--- src/rtl/vga_timing_pkg.sv ---
// Shared timing defaults, receiver state encoding and colour packing for the
// VGA receive path.
package vga_timing_pkg;

  localparam int H_ACTIVE_DEF    = 640;
  localparam int H_TOTAL_DEF     = 800;
  localparam int V_ACTIVE_DEF    = 480;
  localparam int V_TOTAL_DEF     = 525;
  localparam int LOCK_FRAMES_DEF = 2;

  typedef enum logic [1:0] {
    HUNT    = 2'd0,
    ACQUIRE = 2'd1,
    LOCKED  = 2'd2
  } rx_state_t;

  // RRRGGGBB from the top bits of each 8-bit channel.
  function automatic logic [7:0] pack_rgb332(input logic [7:0] r,
                                             input logic [7:0] g,
                                             input logic [7:0] b);
    return {r[7:5], g[7:5], b[7:6]};
  endfunction

endpackage

--- src/rtl/vga_rx_sync_edge.sv ---
// Registers one sync pin twice and flags its falling edge. Both stages reset
// high (the idle level of an active-low sync) so leaving reset never looks
// like an edge.
module vga_rx_sync_edge (
  input  logic clk,
  input  logic reset,
  input  logic sig_i,
  output logic fall_o
);

  logic s1_q;
  logic dly_q;

  // Input register followed by a one-cycle delay for edge detection.
  // NOTE: non-blocking assignments so dly_q captures the previous s1_q, not the new one.
  always_ff @(posedge clk) begin
    if (reset) begin
      s1_q  <= 1'b1;
      dly_q <= 1'b1;
    end else begin
      s1_q  <= sig_i;
      dly_q <= s1_q;
    end
  end

  assign fall_o = ~s1_q & dly_q;

endmodule

--- src/rtl/vga_rx_decoder.sv ---
// VGA sink: recovers pixel coordinates and RRRGGGBB colour from the pins,
// checks line/frame timing, locks after LOCK_FRAMES clean frames and reports
// violations. Pin-to-pix_* latency is two clocks.
module vga_rx_decoder
  import vga_timing_pkg::*;
#(
  parameter int H_ACTIVE    = H_ACTIVE_DEF,
  parameter int H_TOTAL     = H_TOTAL_DEF,
  parameter int V_ACTIVE    = V_ACTIVE_DEF,
  parameter int V_TOTAL     = V_TOTAL_DEF,
  parameter int LOCK_FRAMES = LOCK_FRAMES_DEF
) (
  input  logic        clk,
  input  logic        reset,
  input  logic        hsync,
  input  logic        vsync,
  input  logic        blank_n,
  input  logic [7:0]  red,
  input  logic [7:0]  green,
  input  logic [7:0]  blue,
  output logic        pix_valid,
  output logic [9:0]  pix_x,
  output logic [9:0]  pix_y,
  output logic [7:0]  pix_color,
  output logic        frame_start,
  output logic        locked,
  output logic        timing_err,
  output logic [15:0] frame_count,
  output logic [7:0]  err_count
);

  localparam logic [9:0] CNT_MAX     = '1;
  localparam logic [9:0] H_LAST      = 10'(H_TOTAL - 1);
  localparam logic [9:0] H_ACT       = 10'(H_ACTIVE);
  localparam logic [9:0] V_TOT       = 10'(V_TOTAL);
  localparam logic [9:0] V_ACT       = 10'(V_ACTIVE);
  localparam logic [3:0] GOOD_TARGET = 4'(LOCK_FRAMES);

  // Input stage
  logic       hs_fall, vs_fall;
  logic       blank_s1_q;
  logic [7:0] color_s1_q;

  // Line/frame counters
  logic [9:0] hcnt_q, hcnt_d;
  logic [9:0] acnt_q, acnt_d;
  logic [9:0] vcnt_q, vcnt_d;
  logic [9:0] vact_q, vact_d;
  logic [9:0] acnt_base, vcnt_tot, vact_tot;
  logic       line_active, line_bad, frame_bad, viol;

  // FSM and status
  rx_state_t  state_q, state_d;
  logic [3:0] good_q, good_d;
  logic       frame_start_d, timing_err_d;
  logic       locked_q, frame_start_q, timing_err_q;
  logic [15:0] frame_count_q;
  logic [7:0]  err_count_q;

  // Pixel outputs
  logic       pix_valid_q, pix_valid_d;
  logic [9:0] pix_x_q, pix_y_q;
  logic [7:0] pix_color_q;

  vga_rx_sync_edge u_hs_edge (
    .clk    (clk),
    .reset  (reset),
    .sig_i  (hsync),
    .fall_o (hs_fall)
  );

  vga_rx_sync_edge u_vs_edge (
    .clk    (clk),
    .reset  (reset),
    .sig_i  (vsync),
    .fall_o (vs_fall)
  );

  // Register blank and the packed colour alongside the sync stages.
  always_ff @(posedge clk) begin
    if (reset) begin
      blank_s1_q <= 1'b0;
      color_s1_q <= '0;
    end else begin
      blank_s1_q <= blank_n;
      color_s1_q <= pack_rgb332(red, green, blue);
    end
  end

  // Counter next-state and timing checks. A line closing on the same cycle
  // as vs_fall is folded into the frame totals before they are judged.
  always_comb begin
    // NOTE: every variable gets a value before any conditional update, so no latch is inferred.
    vcnt_tot    = vcnt_q;
    vact_tot    = vact_q;
    acnt_base   = hs_fall ? '0 : acnt_q;
    line_active = (acnt_q != '0);
    line_bad    = hs_fall && ((hcnt_q != H_LAST) || (line_active && (acnt_q != H_ACT)));
    if (hs_fall && (vcnt_q != CNT_MAX)) begin
      vcnt_tot = vcnt_q + 10'd1;
    end
    if (hs_fall && line_active && (vact_q != CNT_MAX)) begin
      vact_tot = vact_q + 10'd1;
    end
    frame_bad = vs_fall && ((vcnt_tot != V_TOT) || (vact_tot != V_ACT));
    viol      = line_bad || frame_bad;
    hcnt_d    = hs_fall ? '0 : ((hcnt_q == CNT_MAX) ? hcnt_q : hcnt_q + 10'd1);
    acnt_d    = (blank_s1_q && (acnt_base != CNT_MAX)) ? acnt_base + 10'd1 : acnt_base;
    vcnt_d    = vs_fall ? '0 : vcnt_tot;
    vact_d    = vs_fall ? '0 : vact_tot;
  end

  // Lock FSM: violations are silent while acquiring, reported once locked.
  always_comb begin
    state_d       = state_q;
    good_d        = good_q;
    frame_start_d = 1'b0;
    timing_err_d  = 1'b0;
    unique case (state_q)
      HUNT: begin
        if (vs_fall) begin
          state_d = ACQUIRE;
          good_d  = '0;
        end
      end
      ACQUIRE: begin
        if (viol) begin
          state_d = HUNT;
        end else if (vs_fall) begin
          good_d = good_q + 4'd1;
          if (good_q + 4'd1 >= GOOD_TARGET) begin
            state_d = LOCKED;
          end
        end
      end
      LOCKED: begin
        if (viol) begin
          state_d      = HUNT;
          timing_err_d = 1'b1;
        end else if (vs_fall) begin
          frame_start_d = 1'b1;
        end
      end
      default: state_d = HUNT;
    endcase
  end

  assign pix_valid_d = (state_q == LOCKED) && blank_s1_q;

  // Counter registers.
  always_ff @(posedge clk) begin
    if (reset) begin
      hcnt_q <= '0;
      acnt_q <= '0;
      vcnt_q <= '0;
      vact_q <= '0;
    end else begin
      hcnt_q <= hcnt_d;
      acnt_q <= acnt_d;
      vcnt_q <= vcnt_d;
      vact_q <= vact_d;
    end
  end

  // FSM state and status outputs; err_count saturates, frame_count wraps.
  always_ff @(posedge clk) begin
    if (reset) begin
      state_q       <= HUNT;
      good_q        <= '0;
      locked_q      <= 1'b0;
      frame_start_q <= 1'b0;
      timing_err_q  <= 1'b0;
      frame_count_q <= '0;
      err_count_q   <= '0;
    end else begin
      state_q       <= state_d;
      good_q        <= good_d;
      locked_q      <= (state_d == LOCKED);
      frame_start_q <= frame_start_d;
      timing_err_q  <= timing_err_d;
      if (frame_start_d) begin
        frame_count_q <= frame_count_q + 16'd1;
      end
      if (timing_err_d && (err_count_q != 8'hFF)) begin
        err_count_q <= err_count_q + 8'd1;
      end
    end
  end

  // Pixel outputs; coordinates and colour hold while no pixel is valid.
  always_ff @(posedge clk) begin
    if (reset) begin
      pix_valid_q <= 1'b0;
      pix_x_q     <= '0;
      pix_y_q     <= '0;
      pix_color_q <= '0;
    end else begin
      pix_valid_q <= pix_valid_d;
      if (pix_valid_d) begin
        pix_x_q     <= acnt_base;
        pix_y_q     <= vact_d;
        pix_color_q <= color_s1_q;
      end
    end
  end

  assign pix_valid   = pix_valid_q;
  assign pix_x       = pix_x_q;
  assign pix_y       = pix_y_q;
  assign pix_color   = pix_color_q;
  assign frame_start = frame_start_q;
  assign locked      = locked_q;
  assign timing_err  = timing_err_q;
  assign frame_count = frame_count_q;
  assign err_count   = err_count_q;

endmodule

--- config.mk ---
export PLATFORM = ihp-sg13g2
export DESIGN_NAME = vga_rx_decoder
export DESIGN_NICKNAME = d
export VERILOG_FILES = /design/src/rtl/vga_timing_pkg.sv /design/src/rtl/vga_rx_sync_edge.sv /design/src/rtl/vga_rx_decoder.sv
export SDC_FILE = /design/constraint.sdc
export NUM_CORES = 1
export LEC_CHECK = 0
export ABC_CLOCK_PERIOD_IN_PS = 2009
export BUFFER_PORTS_ARGS = -buffer_cell sg13g2_buf_4
export CORE_AREA = 20 20 173 176
export CTS_CLUSTER_DIAMETER = 100
export DETAILED_ROUTE_END_ITERATION = 10
export DIE_AREA = 0 0 193 196
export GPL_TIMING_DRIVEN = 0
export PLACE_DENSITY_LB_ADDON = 0.2
export SLEW_MARGIN = 20
export SYNTH_ARGS = -nofsm -noshare
export SYNTH_HDL_FRONTEND = slang
export SYNTH_HIERARCHICAL = 1
export SYNTH_SLANG_ARGS = --single-unit
--- constraint.sdc ---
create_clock -name clk -period 2.01 [get_ports clk]
set_input_delay 0.201 -clock clk [delete_from_list [all_inputs] [get_ports clk]]
set_output_delay 0.201 -clock clk [all_outputs]
set_load 0.1 [all_outputs]
== After elaboration in Yosys (flattened, before gate mapping) ==
Index checks and enable logic that the tools add are counted.

* Bits in registers: 115
* Input port bits: 29
* Output and inout port bits: 56
* Logic and storage cells: 86

* $add $sub $neg: 7
* Order comparisons: 1
* Equality and inequality tests: 15
* Mux-type cells: 20
* Bitwise operators: 4
* Reductions and logical operators: 18

{| class="wikitable"
|+ Operator list
! operator !! number
|-
| != test 10 bit, second input constant || 6
|-
| two-way mux 10 bit || 5
|-
| adder 10 x 1 -> 10 bit, second input constant || 4
|-
| adder 16 x 1 -> 16 bit, second input constant || 1
|-
| two-way mux 4 bit || 3
|-
| equality test 10 bit, second input constant || 1
|-
| two-way mux 2 bit || 5
|-
| != test 10 x 9 -> 1 bit, second input constant || 1
|-
| nonzero test 10 bit || 1
|-
| logical AND 1 bit || 9
|-
| adder 8 x 1 -> 8 bit, second input constant || 1
|-
| != test 8 bit, second input constant || 1
|-
| case mux 4 bit (2 select lines) || 1
|-
| != test 2 bit, second input constant || 3
|-
| case mux 2 bit (3 select lines) || 1
|-
| two-way mux 1 bit || 5
|-
| adder 4 x 1 -> 4 bit, second input constant || 1
|-
| equality test 2 bit, second input constant || 2
|-
| greater-or-equal comparator 4 x 2 -> 1 bit, second input constant || 1
|-
| AND reduction 4 bit || 1
|-
| OR reduction 2 bit || 2
|-
| logical OR 1 bit || 3
|-
| bitwise AND 1 bit || 2
|-
| equality test 2 x 1 -> 1 bit, second input constant || 1
|-
| other kinds (3) || 4
|}

== Logic depth before layout (Yosys ltp) ==
Gate-level depths: netlist of run 1.

* Depth in word-level cells: 12
* Depth in mapped cells: 11
* Mapped depth without buffers: 8

== By module ==
The synthesis of run 1 kept the hierarchy.

{| class="wikitable"
|+ By module, submodules not included
! module !! times used !! cells an instance !! area an instance (µm²) !! sequential area each (µm²)
|-
| vga_rx_decoder || 1 || 619 || 10311.0 || 5388.8
|-
| vga_rx_sync_edge || 2 || 6 || 132.5 || 98.0
|}

== Worst setup path before layout of run 1 ==
No wires, ideal clock.

* Kind: flip-flop to flip-flop
* Start point: reg state_q[1]
* End point: reg frame_count_q[12], in the netlist frame_count[12]
* Library setup time: 118 ps
* Arrival: 1801 ps
* Required time: 1892 ps
* Slack: 91 ps
* Cell stages (with the launch flop): 10
* Buffers on the path: 2
* Clock period less this slack: 1919 ps
* Cell sequence: dfrbpq_1 > nor2b_1 > buf_1 > and2_1 > buf_1 > and3_1 > nand3_1 > nor4_2 > nand3_1 > mux2_1

* Cells in the longest elaborated chain, start to end: 2

{| class="wikitable"
|+ Ends and longest elaborated chain
! what !! RTL line !! source
|-
| start: declaration || vga_rx_decoder.sv:53 || <nowiki>rx_state_t state_q, state_d;</nowiki>
|-
| start signal: assignment || vga_rx_decoder.sv:176 || <nowiki>state_q <= state_d;</nowiki>
|-
| equality test 2 bit || vga_rx_decoder.sv:119 || <nowiki>unique case (state_q)</nowiki>
|-
| two-way mux 1 bit || vga_rx_decoder.sv:119 ||
|-
| end signal: assignment || vga_rx_decoder.sv:182 || <nowiki>frame_count_q <= frame_count_q + 16'd1;</nowiki>
|-
| end: declaration || vga_rx_decoder.sv:57 || <nowiki>logic [15:0] frame_count_q;</nowiki>
|}

No other way between the ends.
A chain may end at the register's enable or synchronous reset.

== Worst setup path in the final report of run 1 ==
* Start point: reg vcnt_q[1]
* End point: reg frame_count_q[0], in the netlist frame_count[0]

* Cells in the longest elaborated chain, start to end: 9
* Elaborated cells on any way between the ends: 10
* Those cells by class: add/sub (1); eq/ne (2); mux (3); reduce/logical (4)

{| class="wikitable"
|+ Ends and longest elaborated chain
! what !! RTL line !! source
|-
| start: declaration || vga_rx_decoder.sv:47 || <nowiki>logic [9:0] vcnt_q, vcnt_d;</nowiki>
|-
| start signal: assignment || vga_rx_decoder.sv:160 || <nowiki>vcnt_q <= vcnt_d;</nowiki>
|-
| parallel branches: the longest is 2 deep, another holds adder 10 x 1 -> 10 bit || n/a ||
|-
| two-way mux 10 bit (*) || vga_rx_decoder.sv:99 || <nowiki>if (hs_fall && (vcnt_q != CNT_MAX)) begin</nowiki>
|-
| != test 10 bit (*) || vga_rx_decoder.sv:105 || <nowiki>frame_bad = vs_fall && ((vcnt_tot != V_TOT) || (vact_tot != V_ACT));</nowiki>
|-
| logical OR 1 bit (*) || vga_rx_decoder.sv:105 ||
|-
| logical AND 1 bit (*) || vga_rx_decoder.sv:105 ||
|-
| logical OR 1 bit (*) || vga_rx_decoder.sv:106 || <nowiki>viol = line_bad || frame_bad;</nowiki>
|-
| two-way mux 1 bit (*) || vga_rx_decoder.sv:137 || <nowiki>if (viol) begin</nowiki>
|-
| two-way mux 1 bit (*) || vga_rx_decoder.sv:119 ||
|}

Mark *: on every way between the ends.

==> results of run 1 <==
## final timing paths
| kind | start | endpoint | slack (ps) |
|---|---|---|---|
| max reg2reg | vcnt_q[1] | frame_count[0] | 160 |
| min | reset | u_hs_edge/dly_q | 40 |
| max | vcnt_q[1] | frame_count[0] | 160 |
| min reg2reg | color_s1_q[0] | pix_color[0] | 280 |
## per-stage QoR
stage	std cells	util	setup slack [ps]
after CTS	916	0.624	3.12
final	919	0.627	157
after detailed placement	835	0.544	-394
after floorplan	742	-	91.3
after global placement	810	0.536	-74.9
after global routing	919	0.627	-3.81
## synth_stat cells (10+ instances only)
cell type	count	area (sq um)
dfrbpq_1	114	5580
nor2_1	75	544
nand2_1	66	479
nor2b_1	43	390
nand3_1	39	354
a21oi_1	37	336
buf_1	35	254
mux2_1	26	472
o21ai_1	22	200
inv_1	20	109
and2_1	18	163
and4_1	17	247
xnor2_1	16	232
nand4_1	13	142
xor2_1	13	189
nor3_1	12	109
nor4_1	10	109
## repair_timing
action | CTS | global route
pin swaps | 4 | 9
setup buffers | 7 | 5
endpoints found under the hold margin | 11 | 0
resized for setup | 8 | 9
hold buffers | 11 | 0
setup endpoints to repair | 28 | 28
## flip-flops by register name, indices dropped and copies added, names as in the netlist, 2 cells and up
signal,cells
acnt_q,10
color_s1_q,8
err_count,8
frame_count,16
good_q,4
hcnt_q,10
pix_color,8
pix_x,10
pix_y,10
state_q,2
vact_q,10
vcnt_q,10
## cell families after synthesis
logic type | after synthesis | synth area share
AOI/OAI and AO/OA | 72 | 0.0659
xor gates and xnor gates | 29 | 0.0398
buffers and inverters | 62 | 0.0422
DFF | 114 | 0.528
muxes | 26 | 0.0446
other | 3 | 0.00206
and+or+nand+nor | 325 | 0.277
## cell type report
class	count	area, sq um	area share
buffer	41	337	0.0233
sequential	114	5590	0.386
inverter	20	109	0.00752
multi-input combinational	452	4560	0.315
clock buffer	49	1500	0.104
clock inverter	14	76.2	0.00527
tie	114	827	0.0572
timing repair buffer	115	1460	0.101
## report_power, final
| part | total (mW) | internal (mW) | switching [mW] |
|---|---|---|---|
| Sequential | 3.10 | 3.09 | 0.00827 |
| Combinational | 0.150 | 0.0559 | 0.0937 |
| Clock | 3.30 | 2.37 | 0.922 |
| Total | 6.55 | 5.52 | 1.02 |
## worst max-delay path: cells and delay by family (launching register included)
| kind | cells | cell delay [ps] |
|---|---|---|
| compound gates | 1 | 120 |
| buf+inv | 4 | 360 |
| flops | 1 | 180 |
| mux | 1 | 150 |
| simple gates | 5 | 920 |
## layer usage
metal	GRT usage	up-vias
Metal2	0.187	2254
Metal1	-	2691
Metal3	0.114	111
Metal4	0.000813	0
Metal5	0	-
==> results.ini, run 1 <==
[floorplan]
die_area_sq_um = 37800
start_util = 0.458
die_x_microns = 193
num_rows = 40
nWellTaps = 0
dieHeight_microns = 196
boundaryPins = 85
coreArea_sq_um = 23100

[setup_path]
crit_fanout = 7
path_cells = buf_8 -> nand4_1 -> nor4_2 -> a22oi_1 -> or4_1 -> nor4_2 -> buf_2 -> buf_1 -> buf_1 -> nand2_1 -> mux2_1
criticalPathCategory = flop to flop
slowest_delay_ps = 260
rr_worst_depth = 11
startpoint_type = flop
critPathCaptureType = flop
cp.required_ps = 2260
cp.arrival_ps = 2100
cpMaxStageDelayCell = or4_1

[grt]
grt_max_degree = 17
grt_pass1_vias = 5136
grt_usage = 0.0737
antenna_found_initial = 0
grt_pass1_wl_microns = 32700
grt_overflow = 0

[run]
cap_violations = 0

[outcome]
status = finished with violations
violations = fanout limit

[clocking]
clock-sinks = 114
cts_root_buffer = buf_8
clock_path_buffers = 3
clk_latency_ps = 370
cts_tree = built
h-tree-depth = 5
clk_pin_slew_ps = 20
numCtsBuffers = 49

[placement]
routabilityCongestion = 0.527
io_buffers = 68
place_area_sq_um = 12600
hpwl_microns = 15200

[layout]
layout-drive-gt1-share = 0.153
fillers = 1150
final_nets = 936
layout_common_cells = 114 x tiehi, 113 x dfrbpq_1, 75 x nor2_1, 72 x buf_4, 65 x nand2_1
final_common_cell = tiehi
area_delta_synth_final_pct = 36.8
post-route-cell-area_sq_um = 14500
diodes = 0

[sta]
fin_worst_hold_slack_ps = 36.1
tns_ps = 0
timing.fmax_mhz = 540
hold_viol = 0
layout_min_cycle_time_ps = 1850
fin_crit_sh = 0.922
tightest_slew_ps = 267
drv_fanout = 1
slew_headroom = 0.894
setup_viol = 0
fin_skew_ps = 8.02
finalMaxSlewViolations = 0

[logic_synthesis]
yosysWarnings = 5
synthCells = 631
synth_area_sq_um = 10600
synth_cell_type_count = 32
ys_seq_area_frac = 0.528
ys.flop_type = dfrbpq_1
ys_ff_latch = 114
postSynthAreaPerCell_sq_um = 16.8

[detailed_routing]
wire_per_inst_microns = 22.4
drtIter0Drc = 208
drtPass1Iterations = 4
vias = 5056
detail_route.drc_violations = 0
metal2Wirelength_microns = 11300
top_layer = Metal4
wirelength_microns = 20600
vias_per_cell = 5.50
ant_nets = 0
wl_metal3_microns = 8730
wl_metal4_microns = 514

[power_and_ir_drop]
power_density_nw_per_um2 = 452
p_leak_nw = 643
irDropWorstVdd_uv = 9140
p_total_mw = 6.55

[min_path]
min_path_cells = 2
hold_path_class = primary input to flop

Power figures use the tool's default switching activity.
==> run 2: changes to the inputs <==
--- a/config.mk
+++ b/config.mk
@@ -8,4 +8,5 @@
 export ABC_CLOCK_PERIOD_IN_PS = 2009
 export BUFFER_PORTS_ARGS = -buffer_cell sg13g2_buf_4
+export CAP_MARGIN = 25
 export CORE_AREA = 20 20 173 176
 export CTS_CLUSTER_DIAMETER = 100
@@ -13,5 +14,5 @@
 export DIE_AREA = 0 0 193 196
 export GPL_TIMING_DRIVEN = 0
-export PLACE_DENSITY_LB_ADDON = 0.2
+export PLACE_DENSITY = 0.68
 export SLEW_MARGIN = 20
 export SYNTH_ARGS = -nofsm -noshare
==> constraint.sdc (replaced) <==
create_clock -name clk -period 2.01 [get_ports clk]
set_input_delay 0 -clock clk [delete_from_list [all_inputs] [get_ports clk]]
set_output_delay 0 -clock clk [all_outputs]
set_load 0.1 [all_outputs]
==> run 2 against run 1 <==
  * The run still ends with fanout limit unresolved
  * Fmax grew 0.18%
  * Via count shrank 1.3%
  * Critical path depth grew 1
  * Flip-flop and latch count is the same
  * Non-clock buffer count shrank 1
  * Clock skew shrank 3.3 ps
==> results.ini, run 2 (synthesized netlist as in run 1, its figures left out) <==
[layout]
post-route-cell-area_sq_um = 14500  ; about the same
largest_reg_flops = 16  ; unchanged
layout_common_cells = 114 x dfrbpq_1, 114 x tiehi, 75 x nor2_1, 72 x buf_4, 65 x nand2_1  ; was 114 x tiehi, 113 x dfrbpq_1, 75 x nor2_1, 72 x buf_4, 65 x nand2_1
area_delta_synth_final_pct = 37.1  ; was 36.8%
fin_util = 0.628  ; was 0.627
fillers = 1175  ; was 1150
final_nets = 935  ; was 936
fin_cells = 918  ; was 919
diodes = 0  ; unchanged
layout-drive-gt1-share = 0.155  ; was 0.153

[detailed_routing]
vias = 4989  ; was 5056
wl_metal3_microns = 8850  ; was 8730 microns
drtPass1Iterations = 4  ; unchanged
ant_nets = 0  ; unchanged
metal2Wirelength_microns = 11200  ; was 11300 microns
detail_route.drc_violations = 0  ; unchanged
wire_per_inst_microns = 22.4  ; about the same
wl_metal4_microns = 513  ; was 514 microns
vias_per_cell = 5.43  ; was 5.50
wirelength_microns = 20600  ; about the same
drtIter0Drc = 187  ; was 208

[floorplan]
coreArea_sq_um = 23100  ; unchanged
nWellTaps = 0  ; unchanged
die_x_microns = 193  ; unchanged
boundaryPins = 85  ; unchanged
die_area_sq_um = 37800  ; unchanged
num_rows = 40  ; unchanged
dieHeight_microns = 196  ; unchanged
start_util = 0.458  ; unchanged

[grt]
grt_usage = 0.0745  ; was 0.0737
grt_overflow = 0  ; unchanged
grt_pass1_vias = 5114  ; was 5136
grt_max_degree = 17  ; unchanged
antenna_found_initial = 0  ; unchanged
grt_pass1_wl_microns = 32800  ; was 32700 microns

[placement]
hpwl_microns = 15300  ; was 15200 microns
place_area_sq_um = 12600  ; unchanged
routabilityCongestion = 0.546  ; was 0.527
pre_cts_slack_ps = -295  ; was -394 ps
placed_cells = 835  ; unchanged
io_buffers = 68  ; unchanged

[power_and_ir_drop]
p_total_mw = 6.55  ; about the same
power_density_nw_per_um2 = 452  ; about the same
p_leak_nw = 636  ; was 643 nW
irDropWorstVdd_uv = 4450  ; was 9140 uV

[min_path]
hold_path_class = primary input to flop  ; unchanged

[clocking]
clock-sinks = 114  ; unchanged
clock_path_buffers = 3  ; unchanged
cts_tree = built  ; unchanged
cts_root_buffer = buf_8  ; unchanged
numCtsBuffers = 49  ; unchanged
clk_pin_slew_ps = 20  ; about the same
clk_latency_ps = 360  ; was 370 ps
h-tree-depth = 5  ; unchanged

[sta]
timing.fmax_mhz = 541  ; was 540 MHz
fin_worst_hold_slack_ps = 168  ; was 36.1 ps
tns_ps = 0  ; unchanged
slew_headroom = 0.896  ; was 0.894
finalWorstSetupSlack_ps = 161  ; was 157 ps
rsz0062_at_grt = false
layout_min_cycle_time_ps = 1850  ; about the same
fin_skew_ps = 4.71  ; was 8.02 ps
fin_crit_sh = 0.920  ; was 0.922
tightest_slew_ps = 261  ; was 267 ps
drv_fanout = 1  ; unchanged
hold_viol = 0  ; unchanged
setup_viol = 0  ; unchanged
finalMaxSlewViolations = 0  ; unchanged

[setup_path]
crit_fanout = 8  ; was 7
startpoint_type = flop  ; unchanged
cp.arrival_ps = 2100  ; about the same
cp.required_ps = 2260  ; about the same
criticalPathCategory = flop to flop  ; unchanged
critPathCaptureType = flop  ; unchanged

[outcome]
status = finished with violations  ; unchanged
violations = fanout limit  ; unchanged

[run]
cap_violations = 0  ; unchanged

## run 2: final timing paths
path / end / cells past startpoint / start / slack, ps
setup / recovery: frame_count[4] / 12 / u_hs_edge/dly_q / 160
setup reg to reg: frame_count[4] / 12 / u_hs_edge/dly_q / 160
hold reg to reg: pix_color[6] / 2 / color_s1_q[6] / 280
hold / removal: color_s1_q[1] / 3 / blue[7] / 170
## run 2: critical path: stages (launching register included)
cell and delay (ps):
dfrbpq_1 170, nor2b_1 100, buf_2 120, buf_8 100, nand2_2 70, nor4_2 150
a22oi_1 120, or4_1 250, nor4_2 160, buf_2 140, buf_4 120, nand3_1 100
mux2_1 150
## run 2: power by group
part / internal [mW] / total [mW] / switching (mW)
logic: 0.0576 / 0.151 / 0.0931
clock network: 2.37 / 3.30 / 0.926
registers: 3.09 / 3.10 / 0.00796
## run 2: layout make-up
| cell class | count | area (sq um) | area share |
|---|---|---|---|
| tie | 114 | 827 | 0.0570 |
| clock buffer | 49 | 1500 | 0.104 |
| inverter | 20 | 109 | 0.00751 |
| buffer | 41 | 337 | 0.0233 |
| clock inverter | 14 | 76.2 | 0.00525 |
| multi-input combinational | 452 | 4560 | 0.315 |
| timing repair buffer | 114 | 1500 | 0.104 |
| sequential | 114 | 5580 | 0.385 |
## run 2: repair_timing
item / CTS / global route
hold endpoints to repair: 14 / 0
setup buffers: 5 / 2
setup endpoints to repair: 27 / 27
hold buffers: 14 / 0
pin swaps: 5 / 8
resized for setup: 9 / 8
## run 2: metal layers
layer   share of wire  global-route usage  up-vias
Metal1              -                   -     2688
Metal2           0.55               0.188     2208
Metal3           0.43               0.116       93
Metal4          0.025             0.00116        0
Metal5              0                   0        -
==> run 3: changes to the inputs <==
Settings changed: CORE_AREA 20 20 173 176 to 24 24 177 180, DIE_AREA 0 0 193 196 to 0 0 201 204, GPL_TIMING_DRIVEN 0 to not set.
==> run 3 against run 2 <==
  * Register-to-register slack barely moved
  * The run still ends with fanout limit unresolved
  * Critical path type unchanged
  * First-iteration DRC count rose by 11%
  * Sequential power barely moved
  * Clock power barely moved
  * Worst hold slack got worse by 2.5 ps
  * Total power fell by 0.36%
  * Sequential share of layout area rose by 0.84 points
==> results.ini, run 3 (synthesized netlist as in run 1, its figures left out) <==
[detailed_routing]
detail_route.drc_violations = 0  ; unchanged
wire_per_inst_microns = 22.0  ; was 22.4 microns
drtIter0Drc = 208  ; was 187
ant_nets = 0  ; unchanged
vias = 4901  ; was 4989
vias_per_cell = 5.49  ; was 5.43
wirelength_microns = 19600  ; was 20600 microns
drtPass1Iterations = 4  ; unchanged

[sta]
tns_ps = 0  ; unchanged
layout_min_cycle_time_ps = 1860  ; was 1850 ps
slew_headroom = 0.852  ; was 0.896
setup_viol = 0  ; unchanged
fin_worst_hold_slack_ps = 165  ; was 168 ps
fin_crit_sh = 0.927  ; was 0.920
tightest_slew_ps = 372  ; was 261 ps
rsz0062_at_grt = false  ; unchanged
hold_viol = 0  ; unchanged
finalMaxSlewViolations = 0  ; unchanged
drv_fanout = 1  ; unchanged
timing.fmax_mhz = 537  ; was 541 MHz
fin_skew_ps = 4.22  ; was 4.71 ps

[floorplan]
start_util = 0.458  ; unchanged
boundaryPins = 85  ; unchanged
num_rows = 40  ; unchanged
die_area_sq_um = 41000  ; was 37800 sq um
dieHeight_microns = 204  ; was 196 microns
die_x_microns = 201  ; was 193 microns
nWellTaps = 0  ; unchanged
coreArea_sq_um = 23100  ; unchanged

[grt]
grt_pass1_vias = 5097  ; was 5114
antenna_found_initial = 0  ; unchanged
grt_overflow = 0  ; unchanged
grt_pass1_wl_microns = 31700  ; was 32800 microns
grt_usage = 0.0662  ; was 0.0745
grt_max_degree = 17  ; unchanged

[setup_path]
worst-path-buf-inv = 2  ; was 4
path_cells = nand4_1 -> buf_1 -> nor2_1 -> a21oi_1 -> or4_1 -> nor4_2 -> buf_2 -> nand4_1 -> mux2_1  ; was nor2b_1 -> buf_2 -> buf_8 -> nand2_2 -> nor4_2 -> a22oi_1 -> or4_1 -> nor4_2 -> buf_2 -> buf_4 -> nand3_1 -> mux2_1
criticalPathCategory = flop to flop  ; unchanged
regToRegSetupSlack_ps = 150  ; was 160 ps
cp.arrival_ps = 2110  ; was 2100 ps
critPathCaptureType = flop  ; unchanged
cp.required_ps = 2250  ; was 2260 ps
crit_family = simple AND/OR/NAND/NOR gates  ; unchanged
startpoint_type = flop  ; unchanged
cpMaxStageDelayCell = or4_1  ; unchanged
worstSetupPathDepth = 9  ; was 12
rr_worst_depth = 9  ; was 12
slowest_delay_ps = 290  ; was 250 ps
cpMostUsedCell = nand4_1
crit_fanout = 8  ; unchanged

[layout]
diodes = 0  ; unchanged
fillers = 1195  ; was 1175
largest_reg_flops = 16  ; unchanged
multiInputGateArea_sq_um = 4550  ; was 4560 sq um
area_delta_synth_final_pct = 34.2  ; was 37.1%
final_nets = 909  ; was 935
layout-drive-gt1-share = 0.142  ; was 0.155
layout_common_cells = 114 x dfrbpq_1, 114 x tiehi, 75 x nor2_1, 68 x buf_4, 66 x nand2_1  ; was 114 x dfrbpq_1, 114 x tiehi, 75 x nor2_1, 72 x buf_4, 65 x nand2_1
regArea_sq_um = 5580  ; unchanged

[placement]
io_buffers = 68  ; unchanged
routabilityCongestion = 0.500  ; was 0.546
hpwl_microns = 14800  ; was 15300 microns

[power_and_ir_drop]
power_density_nw_per_um2 = 460  ; was 452 nW/um^2
p_leak_nw = 648  ; was 636 nW
irDropWorstVdd_uv = 6340  ; was 4450 uV
p_total_mw = 6.53  ; was 6.55 mW

[clocking]
cts_tree = built  ; unchanged
h-tree-depth = 5  ; unchanged
clock-sinks = 114  ; unchanged
cts_root_buffer = buf_8  ; unchanged
clk_pin_slew_ps = 20  ; about the same
clk_latency_ps = 370  ; was 360 ps
numCtsBuffers = 49  ; unchanged
clock_path_buffers = 3  ; unchanged

[outcome]
violations = fanout limit  ; unchanged
status = finished with violations  ; unchanged

[min_path]
hold_path_class = primary input to flop  ; unchanged
min_path_cells = 3  ; unchanged

[run]
cap_violations = 0  ; unchanged

run 3: cell count changes in the layout (fill, tap and decap cells not counted), moves of 2 or more:
cell,change
buf_2,-5
buf_4,-4
buf_8,-3
dlygate4sd3_1,-2
buf_1,-12
run 3: layout make-up:
cell class | instances | share of cell area
flip-flops and latches | 114 | 0.394
tie cells | 114 | 0.0583
repair buffers | 129 | 0.109
clock buffers | 49 | 0.106
inverters | 20 | 0.00767
clock inverters | 14 | 0.00537
multi-input cells | 452 | 0.320
run 3: routing by layer:
metal,track usage,vias up,routed length (microns)
Metal2,0.167,2146,10700
Metal1,-,2626,-
Metal4,0.000320,5,607
Metal5,0,-,12
Metal3,0.103,124,8300
run 3: path summary, 6_finish.rpt:
| path | start | to |
|---|---|---|
| worst min-delay path | blue[6] | color_s1_q[0] |
| worst max-delay path | vcnt_q[1] | frame_count[2] |
| worst max register to register | vcnt_q[1] | frame_count[2] |
| worst min register to register | color_s1_q[6] | pix_color[6] |
run 3: power breakdown:
group | internal (mW) | switching, mW
combinational | 0.0516 | 0.0867
clock | 2.37 | 0.913
sequential | 3.09 | 0.00938
run 3: timing repair:
action,CTS,global route
hold endpoints to repair,22,0
gates resized for setup,0,3
hold buffers,12,0
setup buffers,0,1
setup endpoints to repair,0,11
run 3: worst min-delay path: cells and delay by family:
kind                   cells  cell delay, ps
AND/OR/NAND/NOR            1              60
buffers and inverters      2             430
run 3: per-stage QoR:
step                utilization  std cells  worst slack (ps)  area [sq um]
finish                    0.615        892               146         14200
global route              0.615        892              24.3         14200
CTS                       0.614        891              87.0         14200
detailed placement        0.537        816              84.5         12400
global placement          0.537        816               172         12400
floorplan                     -        742              91.3         11400
